$ cat src/rtl/gpio_cmd_responder.sv
// gpio_cmd_responder
// Serves simple commands posted by a processor over a pair of GPIO words,
// using a four-phase request/ack handshake.
//   i_clk      : single clock for all logic
//   i_reset    : asynchronous, active-low reset
//   i_gpo      : command word [31:24] opcode, [23] request, [22:0] write data
//   o_gpi      : response word [31] ack, [30] error, [29:23] zero, [22:0] read data
//   i_sw       : board switches, sampled only by the switch-read command
//   o_leds_rgb : LED register bits [11:0] ({rgb3,rgb2,rgb1,rgb0})
//   o_leds     : LED register bits [13:12] (mono LEDs)
// Opcodes: 0x01 LED write, 0x02 switch read, 0x03 counter snapshot,
//          0x04 snapshot high bits, 0x05 counter clear, others -> error.
module gpio_cmd_responder #(
  parameter int NB_GPIOS    = 32,
  parameter int NB_SWITCHES = 4,
  parameter int NB_LEDS_REG = 14
) (
  input  logic                   i_clk,
  input  logic                   i_reset,
  input  logic [NB_GPIOS-1:0]    i_gpo,
  output logic [NB_GPIOS-1:0]    o_gpi,
  input  logic [NB_SWITCHES-1:0] i_sw,
  output logic [11:0]            o_leds_rgb,
  output logic [1:0]             o_leds
);

  localparam int DATA_W = 23;

  typedef enum logic [1:0] {
    ST_IDLE = 2'd0,
    ST_EXEC = 2'd1,
    ST_ACK  = 2'd2
  } state_t;

  state_t                  r_state;
  state_t                  w_state_nxt;
  logic                    r_armed;
  logic [7:0]              r_op;
  logic [NB_LEDS_REG-1:0]  r_wdata;
  logic [NB_LEDS_REG-1:0]  r_leds;
  logic [31:0]             r_cnt;
  logic [31:0]             r_snap;
  logic [DATA_W-1:0]       r_rdata;
  logic                    r_err;
  logic                    r_ack;

  logic                    w_req;
  logic                    w_latch;
  logic                    w_exec;
  logic                    w_ack_clr;
  logic                    w_leds_we;
  logic                    w_snap_we;
  logic                    w_cnt_clr;
  logic [DATA_W-1:0]       w_rdata_nxt;
  logic                    w_err_nxt;
  logic                    w_unused;

  assign w_req = i_gpo[23];

  // Upper write-data bits and the low snapshot half are architecturally
  // present but never routed anywhere (0x03 answers straight from the counter).
  assign w_unused = ^{i_gpo[DATA_W-1:NB_LEDS_REG], r_snap[DATA_W-1:0]};

  // FSM state register
  always_ff @(posedge i_clk or negedge i_reset) begin
    if (!i_reset) begin
      r_state <= ST_IDLE;
    end else begin
      r_state <= w_state_nxt;
    end
  end

  // FSM next-state logic: EXEC always lasts one cycle, ACK waits for request low
  always_comb begin
    w_state_nxt = r_state;
    case (r_state)
      ST_IDLE: if (r_armed && w_req) w_state_nxt = ST_EXEC; else w_state_nxt = ST_IDLE;
      ST_EXEC: w_state_nxt = ST_ACK;
      ST_ACK:  if (!w_req) w_state_nxt = ST_IDLE; else w_state_nxt = ST_ACK;
      default: w_state_nxt = ST_IDLE;
    endcase
  end

  // FSM output decode: latch strobe, execute strobe, ack release strobe
  always_comb begin
    w_latch   = 1'b0;
    w_exec    = 1'b0;
    w_ack_clr = 1'b0;
    case (r_state)
      ST_IDLE: if (r_armed && w_req) w_latch = 1'b1; else w_latch = 1'b0;
      ST_EXEC: w_exec = 1'b1;
      ST_ACK:  if (!w_req) w_ack_clr = 1'b1; else w_ack_clr = 1'b0;
      default: w_latch = 1'b0;
    endcase
  end

  // Opcode decode of the latched command; only acted on while executing
  always_comb begin
    w_leds_we   = 1'b0;
    w_snap_we   = 1'b0;
    w_cnt_clr   = 1'b0;
    w_rdata_nxt = {DATA_W{1'b0}};
    w_err_nxt   = 1'b0;
    case (r_op)
      8'h01: w_leds_we = 1'b1;
      8'h02: w_rdata_nxt = {{(DATA_W-NB_SWITCHES){1'b0}}, i_sw};
      8'h03: begin
        w_snap_we   = 1'b1;
        w_rdata_nxt = r_cnt[DATA_W-1:0];
      end
      8'h04: w_rdata_nxt = {14'd0, r_snap[31:DATA_W]};
      8'h05: w_cnt_clr = 1'b1;
      default: w_err_nxt = 1'b1;
    endcase
  end

  // Armed once request is seen low, so a request held through reset is ignored
  always_ff @(posedge i_clk or negedge i_reset) begin
    if (!i_reset) begin
      r_armed <= 1'b0;
    end else if (!w_req) begin
      r_armed <= 1'b1;
    end
  end

  // Command capture; later changes on the GPO word are ignored
  always_ff @(posedge i_clk or negedge i_reset) begin
    if (!i_reset) begin
      r_op    <= 8'd0;
      r_wdata <= {NB_LEDS_REG{1'b0}};
    end else if (w_latch) begin
      r_op    <= i_gpo[31:24];
      r_wdata <= i_gpo[NB_LEDS_REG-1:0];
    end
  end

  // LED register
  always_ff @(posedge i_clk or negedge i_reset) begin
    if (!i_reset) begin
      r_leds <= {NB_LEDS_REG{1'b0}};
    end else if (w_exec && w_leds_we) begin
      r_leds <= r_wdata;
    end
  end

  // Free-running counter; wraps silently, cleared by the clear command
  always_ff @(posedge i_clk or negedge i_reset) begin
    if (!i_reset) begin
      r_cnt <= 32'd0;
    end else if (w_exec && w_cnt_clr) begin
      r_cnt <= 32'd0;
    end else begin
      r_cnt <= r_cnt + 32'd1;
    end
  end

  // Counter snapshot
  always_ff @(posedge i_clk or negedge i_reset) begin
    if (!i_reset) begin
      r_snap <= 32'd0;
    end else if (w_exec && w_snap_we) begin
      r_snap <= r_cnt;
    end
  end

  // Response data/error, held until the next execute
  always_ff @(posedge i_clk or negedge i_reset) begin
    if (!i_reset) begin
      r_rdata <= {DATA_W{1'b0}};
      r_err   <= 1'b0;
    end else if (w_exec) begin
      r_rdata <= w_rdata_nxt;
      r_err   <= w_err_nxt;
    end
  end

  // Ack: raised as the command executes, dropped after request low is seen
  always_ff @(posedge i_clk or negedge i_reset) begin
    if (!i_reset) begin
      r_ack <= 1'b0;
    end else if (w_exec) begin
      r_ack <= 1'b1;
    end else if (w_ack_clr) begin
      r_ack <= 1'b0;
    end
  end

  assign o_gpi      = {r_ack, r_err, 7'd0, r_rdata};
  assign o_leds_rgb = r_leds[11:0];
  assign o_leds     = r_leds[13:12];

endmodule

$ cat config.mk
export PLATFORM = ihp-sg13g2
export DESIGN_NAME = gpio_cmd_responder
export DESIGN_NICKNAME = d
export VERILOG_FILES = /design/src/rtl/gpio_cmd_responder.sv
export SDC_FILE = /design/constraint.sdc
export NUM_CORES = 1
export LEC_CHECK = 0
export BUFFER_PORTS_ARGS = -buffer_cell sg13g2_buf_2
export CORE_ASPECT_RATIO = 1.75
export CORE_MARGIN = 25
export CORE_UTILIZATION = 36
export CTS_CLUSTER_SIZE = 4
export DETAILED_ROUTE_END_ITERATION = 16
export MAX_ROUTING_LAYER = Metal4
export PLACE_DENSITY = 0.68
export REMOVE_ABC_BUFFERS = 1
export SYNTH_ARGS = -nofsm -noshare
export SYNTH_HDL_FRONTEND = slang
export SYNTH_SLANG_ARGS = --single-unit
$ cat constraint.sdc
create_clock -name i_clk -period 1.3 [get_ports i_clk]
set_input_delay 0.195 -clock i_clk [delete_from_list [all_inputs] [get_ports i_clk]]
set_output_delay 0.195 -clock i_clk [all_outputs]
set_load 0.01 [all_outputs]
Word-level counts from Yosys, hierarchy flattened --
Index checks and enable logic that the tools add are counted. W data, S select, Z words.
Operators by class: equality and inequality tests 7, add/subtract/negate cells 1, muxes and demuxes 16, reductions and logical operators 7
Operator list (count):
- $pmux W23 S3 | 1
- $add A32 B1 Y32 const B | 1
- $mux W32 | 1
- $eq A8 B2 Y1 const B | 2
- $eq A8 B3 Y1 const B | 2
- $mux W1 | 12
- $eq A8 B1 Y1 const B | 1
- $pmux W2 S3 | 1
- $reduce_or A5 Y1 | 1
- $logic_and A1 B1 Y1 | 4
- $eq A2 B1 Y1 const B | 1
- $eq A2 B2 Y1 const B | 1
- $logic_not A2 Y1 | 1
- $mux W2 | 1
- $reduce_bool A2 Y1 | 1
Storage, ports and cells: register bits after elaboration 128, bits of input ports 38, word-level logic and storage cells 41, output and inout port bits 46

Depth between registers and ports, before layout --
Gate-level depths: netlist of run 1.
depth after elaboration 4, mapped depth 7, gate-level depth less buffers 4

Worst setup path before layout of run 1 --
Ideal clock, no wire load.
path kind register to register, from reg r_op[7], to reg r_leds[10], clock period less this slack 1.304 ns, buffers on the path 1, path slack -0.004 ns, setup time 0.122 ns, stages on the path, launching flop included 6, arrival 1.182 ns, cell sequence dfrbpq_1 or4_2 or2_2 nor4_2 buf_8 mux2_1
Between the ends: cells in the longest elaborated chain, start to end 3
Ends and longest elaborated chain:
- start: declaration | line 38 | logic [7:0] r_op;
- start signal: assignment | line 132 | r_op <= i_gpo[31:24];
- $eq A8 B1 Y1 | line 104 | case (r_op)
- $mux W1 | line 104
- $logic_and A1 B1 Y1 | line 141 | end else if (w_exec && w_leds_we) begin
- end signal: assignment | line 140 | r_leds <= {NB_LEDS_REG{1'b0}};
- end signal: assignment | line 142 | r_leds <= r_wdata;
- end: declaration | line 40 | logic [NB_LEDS_REG-1:0] r_leds;
Every way passes these cells. A chain may end at the register's enable or synchronous reset.

Worst setup path in the final report of run 1 --
from reg r_op[7], to reg r_snap[27]
Between the ends: cells in the longest elaborated chain, start to end 3
Ends and longest elaborated chain:
- $eq A8 B2 Y1 | line 104
- $mux W1 | line 104
- $logic_and A1 B1 Y1 | line 161 | end else if (w_exec && w_snap_we) begin
- end signal: assignment | line 162 | r_snap <= r_cnt;
- end: declaration | line 42 | logic [31:0] r_snap;
Every way passes these cells.

==> results of run 1 <==
## timing repair
item | 4_1_cts | 5_1_grt
resized for setup | 0 | 11
setup buffers | 0 | 3
hold buffers | 0 | 0
endpoints found under the setup margin | 0 | 38
## routing by layer
metal / part of all wire (%) / track usage [%] / vias up / wire length [um]
Metal1: - / - / 1820 / -
Metal2: 55 / 13.2 / 1557 / 8750
Metal3: 44 / 7.98 / 44 / 7030
Metal4: 1.3 / 0 / 0 / 212
Metal5: 0 / - / - / 0
## where the power goes
part	switching, mW	total (mW)	internal (mW)
combinational	0.577	1.18	0.607
sequential	0.230	5.39	5.16
clock	0.909	2.77	1.86
## sequential cells by signal (all words and copies together) (netlist names)
signal / cells
r_snap: 9
r_ack: 1
r_op: 8
r_err: 1
r_state: 2
r_rdata: 23
r_leds: 14
r_armed: 1
r_wdata: 14
r_cnt: 32
## stage by stage
stage | setup TNS [ns] | hold slack (ns) | instance area (um2)
after floorplan | -47.52 | 0.259 | 8410
after global placement | 0 | 0.274 | 9710
after detailed placement | 0 | 0.276 | 9710
after CTS | 0 | 0.0337 | 10500
after global routing | -0.0835 | 0.0345 | 10600
final | 0 | 0.0476 | 10600
## how the worst max path moves through the flow
stage                 endpoint    start  slack (ns)  depth (start not counted)
floorplan            r_cnt[17]  r_op[7]       -1.27                          4
global placement     r_leds[4]  r_op[7]        0.03                          5
detailed placement   r_leds[4]  r_op[7]       0.006                          5
CTS                  r_leds[6]  r_op[7]       0.003                          5
global route        r_snap[28]  r_op[7]       -0.02                          5
finish              r_snap[27]  r_op[7]        0.02                          5
## cell type report
| class | instances | share of cell area [%] |
|---|---|---|
| inverter | 16 | 0.824 |
| clock buffer | 17 | 7.09 |
| sequential | 105 | 48.7 |
| tie | 7 | 0.481 |
| clock inverter | 7 | 0.361 |
| multi-input combinational | 264 | 29.7 |
| timing repair buffer | 150 | 12.8 |
## cells by family (layout without fill, tap and decap cells)
family,after synthesis,in the layout,synth area share [%]
AO/OA/AOI/OAI,59,59,7.04
XOR/XNOR,9,9,1.52
buffers and inverters,46,190,3.82
flip-flops,105,105,59.8
multiplexers,57,57,12.1
other,1,7,0.0843
AND/OR/NAND/NOR,139,139,15.6
## synthesized netlist by cell type, types with 6 or more instances
cell type	instances
dfrbpq_1	105
mux2_1	52
nor2_1	27
buf_1	25
o21ai_1	24
nand2_1	23
and2_1	18
inv_1	16
a21o_1	14
a21oi_1	12
nor2b_1	11
nand3b_1	10
nor3_1	9
a22oi_1	8
nor4_1	7
xor2_1	6
==> metrics.cfg, run 1 <==
[die]
core_area_um2=23300
die_h_um=255
start_util_pct=37.0
die_width_um=167
nWellTaps=0
ioPinCount=84
dieArea_um2=42500
fp-row-count=53

[setup_path]
r2r_end=r_snap[27]
worstPathMaxFanout=6
reg2reg_from=r_op[7]
crit_chain=or4_2 -> or2_2 -> nor3_2 -> buf_4 -> mux2_1
critical_path.endpoint_type=flip-flop
critPathKind=flip-flop to flip-flop
critPathLaunchType=flip-flop
worstRegToRegCells=5
arrival_ns=1.46
required_ns=1.48
crit_slowest_cell=or4_2
crit_buf_inv=1
crit_family=simple AND/OR/NAND/NOR gates
slowest_delay_ns=0.27
r2r_slack_ns=0.02

[clocking]
clock_path_buffers=2
cts_root_buf=buf_8
numCtsBuffers=17
clk_latency_ns=0.30
cts.sinks=105
cts_htree_levels=4
clkTransAtPathRegs_ns=0.03
tritoncts=built

[pwr]
vdd_drop_max_mv=19.2
p_leak_nw=869
p_per_area_nw_per_um2=884
finalPower_mw=9.34

[timing]
relSlewSlack_pct=89.8
setup_viol=0
worstMarginPinSlew_ns=0.256
finalCritPeriodShare_pct=98.5
rsz0062_at_grt=true
maxSlewViolCount=0
drv_fanout=1
period_needed_ns=1.28
fmax_mhz=781
layout_setup_ws_ns=0.0201
hold_viol_final=0
fin_worst_skew_ns=0.00798

[global_route]
grt_pass1_vias=3669
antenna_found_initial=0
grt_max_degree=17
grt_pass1_wl_um=25000
overflow=0
gr-usage-all-layers_pct=7.14

[synthesis]
yosysWarnings=1
ys_ff_latch=105
postSynthCellCount=416
avgSynthCellArea_um2=20.7
synth_area_leader_cell=dfrbpq_1
synth_ff_type=dfrbpq_1
synth_cell_types=32
synth_seq_area_share_pct=59.8
synth_top_area_share_pct=59.8
synth.top_cells.by_area=dfrbpq_1 60%, mux2_1 11%, o21ai_1 2.5%, nor2_1 2.3%, buf_1 2.1%
syn_area_um2=8610

[hold_path]
holdPathStages=2
holdPathEnd=r_armed
worstHoldStart=i_gpo[23]
min_path_type=primary input to flip-flop

[place]
globalplace.congestion=0.645
place_ws_ns=0.00565
post-dp-hpwl_um=12800
port_buffers=67
placed_cells=539

[job]
maxCapViolations=0

[detailed_routing]
first_iter_violations=109
antenna_left=0
finalWirelength_um=16000
firstDrtPassIters=4
wire_per_inst_um=28.3
avgViaCountPerCell=6.04
vias=3421
drc=0

[cells_and_area]
final_common_cell=dfrbpq_1
nets=599
register_area_um2=5150
antennaDiodeCount=0
fin_util_pct=45.4
areaGrowthSynthToFinish_pct=22.8
multi_input_area_um2=3140
nFillCells=1315
stdcell_count=566
most-common-layout-cells=104 x dfrbpq_1, 75 x buf_2, 63 x buf_1
drive_gt1_share_pct=21.0

[status]
violations=max-fanout violations
status=complete, but fails checks

No activity file was read; power rests on OpenSTA's default activity.
==> run 2, diff against run 1 <==
Settings changed: CTS_BUF_LIST from default to sg13g2_buf_16.
==> run 2 against run 1 <==
Against the previous run: the run still ends with max-fanout violations unresolved; clock skew shrank 0.0029 ns; sequential power is essentially flat; via count fell by 0.61%; flip-flop and latch count did not move; fmax rose by 1.4%; global-route usage barely moved; highest routed layer unchanged.
==> metrics.cfg, run 2 (synthesized netlist as in run 1, its figures left out) <==
[status]
status=complete, but fails checks  ; unchanged
violations=max-fanout violations  ; unchanged

[pwr]
vdd_drop_max_mv=12.2  ; was 19.2 mV
power_frac_comb_pct=12.6  ; was 12.7%
p_per_area_nw_per_um2=886  ; was 884 nW/um2
p_clk_share_pct=29.9  ; was 29.6%
switching_share_pct=18.2  ; was 18.4%
p_leak_nw=869  ; about the same
netSwitchingPower_mw=1.71  ; was 1.72 mW
p_int_mw=7.68  ; was 7.63 mW
seqPwrFrac_pct=57.5  ; was 57.7%

[clocking]
clk_latency_ns=0.22  ; was 0.30 ns
cts.sinks=105  ; unchanged
cts_root_buf=buf_16  ; was buf_8
clkTransAtPathRegs_ns=0.03  ; about the same
clock_path_buffers=2  ; unchanged
tritoncts=built  ; unchanged
holdBufCountCts=0  ; unchanged
cts_htree_levels=4  ; unchanged
numCtsBuffers=17  ; unchanged

[place]
post-dp-hpwl_um=12800  ; unchanged
port_buffers=67  ; unchanged
placed_cell_area_um2=9710  ; unchanged
globalplace.congestion=0.645  ; unchanged
place_ws_ns=0.00565  ; unchanged

[global_route]
gr-usage-all-layers_pct=7.11  ; was 7.14%
overflow=0  ; unchanged
antenna_found_initial=0  ; unchanged
grt_pass1_vias=3668  ; was 3,669
grt_pass1_wl_um=25000  ; about the same
grt_max_degree=17  ; unchanged

[detailed_routing]
wire_per_inst_um=28.0  ; was 28.3 um
antenna_left=0  ; unchanged
first_iter_violations=116  ; was 109
wl_metal3_um=7030  ; about the same
avgViaCountPerCell=6.00  ; was 6.04
finalWirelength_um=15900  ; was 16,000 um
firstDrtPassIters=4  ; unchanged
vias=3400  ; was 3,421
wl_metal2_um=8600  ; was 8750 um
drc=0  ; unchanged
wl_metal4_um=275  ; was 212 um
top_layer_used=Metal4  ; unchanged

[timing]
period_needed_ns=1.26  ; was 1.28 ns
setup_viol=0  ; unchanged
fin_tns_setup_ns=0  ; unchanged
maxSlewViolCount=0  ; unchanged
fmax_mhz=792  ; was 781 MHz
finalCritPeriodShare_pct=97.1  ; was 98.5%
hold_viol_final=0  ; unchanged
relSlewSlack_pct=89.7  ; was 89.8%
drv_fanout=1  ; unchanged
fin_worst_skew_ns=0.00509  ; was 0.00798 ns
holdWs_ns=0.129  ; was 0.0476 ns
layout_setup_ws_ns=0.0378  ; was 0.0201 ns
rsz0062_at_grt=true  ; unchanged
worstMarginPinSlew_ns=0.258  ; was 0.256 ns

[hold_path]
min_path_type=primary input to flip-flop  ; unchanged

[die]
dieArea_um2=42500  ; unchanged
ioPinCount=84  ; unchanged
nWellTaps=0  ; unchanged
core_area_um2=23300  ; unchanged
start_util_pct=37.0  ; unchanged
die_width_um=167  ; unchanged
fp-row-count=53  ; unchanged
die_h_um=255  ; unchanged

[cells_and_area]
largest_reg_flops=32  ; unchanged
largest_registers=r_cnt (32), r_rdata (23)  ; unchanged
largest-register=r_cnt  ; unchanged
fin_area_um2=10600  ; about the same
antennaDiodeCount=0  ; unchanged
nets=600  ; was 599
drive_gt1_share_pct=21.2  ; was 21.0%
most-common-layout-cells=104 x dfrbpq_1, 76 x buf_2, 63 x buf_1  ; was 104 x dfrbpq_1, 75 x buf_2, 63 x buf_1
final_common_cell=dfrbpq_1  ; unchanged
nFillCells=1307  ; was 1,315
areaGrowthSynthToFinish_pct=23.1  ; was 22.8%

[setup_path]
worstPathMaxFanout=8  ; was 6
critPathLaunchType=flip-flop  ; unchanged
critPathKind=flip-flop to flip-flop  ; unchanged
required_ns=1.40  ; was 1.48 ns
critical_path.endpoint_type=flip-flop  ; unchanged
arrival_ns=1.36  ; was 1.46 ns

[job]
maxCapViolations=0  ; unchanged

## run 2: cell types whose count changed in the layout (fill, tap and decap cells not counted)
cell,before,now
buf_16,16,17
buf_2,75,76
buf_8,6,5
## run 2: metrics by stage
stage / power (mW) / util [%] / std cells
4_1_cts: 9.45 / 45.2 / 563
5_1_grt: 9.74 / 45.5 / 567
3_3_place_gp: 6.54 / 41.7 / 539
6_report: 9.39 / 45.5 / 567
3_5_place_dp: 6.61 / 41.7 / 539
2_1_floorplan: 6.10 / - / 392
## run 2: layer usage
metal   vias up  global-route usage [%]
Metal5        -                       -
Metal4        0                       0
Metal3       40                    7.88
Metal2     1538                    13.2
Metal1     1822                       -
## run 2: timing repair
item                                   4_1_cts  5_1_grt
setup endpoints to repair                    0       47
endpoints found under the hold margin        0        0
setup buffers                                0        4
resized for setup                            0       12
## run 2: path summary, 6_finish.rpt
path                       slack (ns)  cells after the start    endpoint       start
max in group asynchronous        0.61                      3   r_cnt[14]     i_reset
max                              0.04                      5  r_leds[13]     r_op[7]
max reg2reg                      0.04                      5  r_leds[13]     r_op[7]
min reg2reg                      0.28                      2  r_rdata[3]  r_rdata[3]
min in group asynchronous        0.23                      1  r_wdata[1]     i_reset
min                              0.13                      2     r_armed   i_gpo[23]
## run 2: layout make-up
class / instances / area [um2] / area share (%)
Inverter: 16 / 87.1 / 0.822
Timing Repair Buffer: 151 / 1370 / 12.9
Clock buffer: 17 / 771 / 7.28
Tie cell: 7 / 50.8 / 0.479
Multi-Input combinational cell: 264 / 3140 / 29.6
Sequential cell: 105 / 5150 / 48.6
Clock inverter: 7 / 38.1 / 0.360
## run 2: power by group through the flow
stage / registers (mW) / clock network, mW / logic (mW)
floorplan: 5.43 / 0 / 0.662
global placement: 5.40 / 0 / 1.14
detailed placement: 5.44 / 0 / 1.17
CTS: 5.40 / 2.86 / 1.19
global route: 5.45 / 2.98 / 1.31
finish: 5.40 / 2.81 / 1.18
## run 2: worst max-delay path: stages, from the launching register on
cell and delay, ns:
dfrbpq_1 0.17, or4_2 0.27, or2_2 0.16, nor4_2 0.17, buf_4 0.18, mux2_2 0.19
==> run 3, diff against run 2 <==
Settings changed: CORE_MARGIN 25 to default.
==> run 3 against run 2 <==
Against the previous run: the flow finishes with violations (max-fanout violations, negative setup slack); cell count is 0.88% lower; fmax decreased by 3.9%; die area fell by 14%; flip-flop and latch count is the same; critical endpoint is now r_leds[6].
==> metrics.cfg, run 3 (synthesized netlist as in run 1, its figures left out) <==
[detailed_routing]
first_iter_violations=163  ; was 116
vias=3495  ; was 3,400
wl_metal2_um=8890  ; was 8600 um
wl_metal4_um=524  ; was 275 um
top_layer_used=Metal4  ; unchanged
wl_metal3_um=6390  ; was 7030 um
wire_per_inst_um=28.1  ; was 28.0 um
finalWirelength_um=15800  ; was 15,900 um
drc=0  ; unchanged
firstDrtPassIters=4  ; unchanged
antenna_left=0  ; unchanged
avgViaCountPerCell=6.22  ; was 6.00

[cells_and_area]
largest_registers=r_cnt (32), r_rdata (23)  ; unchanged
final_common_cell=dfrbpq_1  ; unchanged
drive_gt1_share_pct=22.4  ; was 21.2%
register_area_um2=5150  ; unchanged
areaGrowthSynthToFinish_pct=23.0  ; was 23.1%
stdcell_count=562  ; was 567
most-common-layout-cells=104 x dfrbpq_1, 80 x buf_2, 56 x buf_1  ; was 104 x dfrbpq_1, 76 x buf_2, 63 x buf_1
nets=595  ; was 600
nFillCells=1327  ; was 1,307
largest-register=r_cnt  ; unchanged
antennaDiodeCount=0  ; unchanged
multi_input_area_um2=3170  ; was 3140 um2
largest_reg_flops=32  ; unchanged
fin_area_um2=10600  ; about the same

[timing]
setup_viol=4  ; was 0
rsz0062_at_grt=true  ; unchanged
maxSlewViolCount=0  ; unchanged
drv_fanout=1  ; unchanged
finalCritPeriodShare_pct=101  ; was 97.1%
fmax_mhz=761  ; was 792 MHz
hold_viol_final=0  ; unchanged
fin_worst_skew_ns=0.0100  ; was 0.00509 ns
holdWs_ns=0.131  ; was 0.129 ns
period_needed_ns=1.31  ; was 1.26 ns
fin_tns_setup_ns=-0.0282  ; was 0 ns
relSlewSlack_pct=87.5  ; was 89.7%
layout_setup_ws_ns=-0.0133  ; was 0.0378 ns
worstMarginPinSlew_ns=0.314  ; was 0.258 ns

[setup_path]
required_ns=1.39  ; was 1.40 ns
crit_chain=or4_2 -> or2_2 -> nor4_2 -> buf_2 -> mux2_1  ; was or4_2 -> or2_2 -> nor4_2 -> buf_4 -> mux2_2
critPathKind=flip-flop to flip-flop  ; unchanged
worstPathMaxFanout=5  ; was 8
slowest_delay_ns=0.26  ; was 0.27 ns
critPathLaunchType=flip-flop  ; unchanged
crit_slowest_cell=or4_2  ; unchanged
r2r_slack_ns=-0.01  ; was 0.04 ns
arrival_ns=1.41  ; was 1.36 ns
critical_path.endpoint_type=flip-flop  ; unchanged

[global_route]
antenna_found_initial=0  ; unchanged
grt_max_degree=17  ; unchanged
overflow=0  ; unchanged
grt_pass1_wl_um=25200  ; was 25,000 um
grt_pass1_vias=3718  ; was 3,668
gr-usage-all-layers_pct=8.44  ; was 7.11%

[place]
placed_cells=533  ; was 539
post-dp-hpwl_um=12400  ; was 12,800 um
placed_cell_area_um2=9650  ; was 9710 um2
port_buffers=67  ; unchanged
place_ws_ns=-0.0511  ; was 0.00565 ns
globalplace.congestion=0.677  ; was 0.645

[die]
ioPinCount=84  ; unchanged
nWellTaps=0  ; unchanged
fp-row-count=53  ; unchanged
core_area_um2=23300  ; unchanged
die_width_um=152  ; was 167 um
dieArea_um2=36400  ; was 42,500 um2
start_util_pct=37.0  ; unchanged
die_h_um=240  ; was 255 um

[clocking]
cts_root_buf=buf_16  ; unchanged
clock_path_buffers=2  ; unchanged
numCtsBuffers=17  ; unchanged
clkTransAtPathRegs_ns=0.03  ; about the same
clk_latency_ns=0.22  ; about the same
tritoncts=built  ; unchanged
cts.sinks=105  ; unchanged
cts_htree_levels=4  ; unchanged

[status]
status=complete, but fails checks  ; unchanged
violations=max-fanout violations, negative setup slack  ; was max-fanout violations

[hold_path]
min_path_type=primary input to flip-flop  ; unchanged

[job]
maxCapViolations=0  ; unchanged

[pwr]
vdd_drop_max_mv=19.7  ; was 12.2 mV
p_per_area_nw_per_um2=891  ; was 886 nW/um2
p_leak_nw=867  ; was 869 nW

[run 3: cell types whose count changed in the layout (fill, tap and decap cells not counted), moves of 2 or more]
cell / change
buf_4: -2
buf_2: +4
buf_1: -7
nor3_1: -3
nor3_2: +3
[run 3: area by class of cell]
class	count	area share, %
inverters	16	0.822
multi-input cells	264	30.0
clock buffers	17	7.28
tie cells	7	0.480
clock inverters	7	0.360
repair buffers	146	12.5
flip-flops and latches	105	48.6
[run 3: path summary, 6_finish.rpt]
kind                       startpoint  cells past startpoint    endpoint
setup / recovery              r_op[4]                      5   r_leds[6]
hold / removal              i_gpo[23]                      2     r_armed
setup reg to reg              r_op[4]                      5   r_leds[6]
hold reg to reg            r_rdata[2]                      2  r_rdata[2]
max in group asynchronous     i_reset                      3     r_op[4]
min in group asynchronous     i_reset                      2   r_cnt[30]
[run 3: report_power, final]
| part | total (mW) | switching [mW] | internal, mW |
|---|---|---|---|
| logic | 1.18 | 0.574 | 0.610 |
| clock network | 2.82 | 0.920 | 1.90 |
| registers | 5.43 | 0.262 | 5.16 |
| total | 9.43 | 1.76 | 7.68 |
[run 3: layer usage]
metal,vias up,global-route usage (%)
Metal1,1821,-
Metal2,1595,16.6
Metal5,-,-
Metal4,0,0.162
Metal3,79,8.52
[run 3: stage by stage]
step                total power [mW]  util [%]
floorplan                       6.10         -
global placement                6.55      41.4
detailed placement              6.62      41.4
CTS                             9.47      45.0
global route                    9.76      45.5
finish                          9.43      45.5
[run 3: repair_timing]
| action | CTS | global route |
|---|---|---|
| setup buffers | 0 | 5 |
| hold buffers | 0 | 0 |
| gates cloned | 0 | 0 |
| endpoints found under the setup margin | 35 | 42 |
| pin swaps | 1 | 6 |
| gates resized for setup | 2 | 14 |
[run 3: critical path, delay by kind of cell, from the launching register on]
| family | cells | cell delay (ns) |
|---|---|---|
| multiplexers | 1 | 0.18 |
| buffers and inverters | 1 | 0.19 |
| flip-flops | 1 | 0.18 |
| AND/OR/NAND/NOR | 3 | 0.64 |
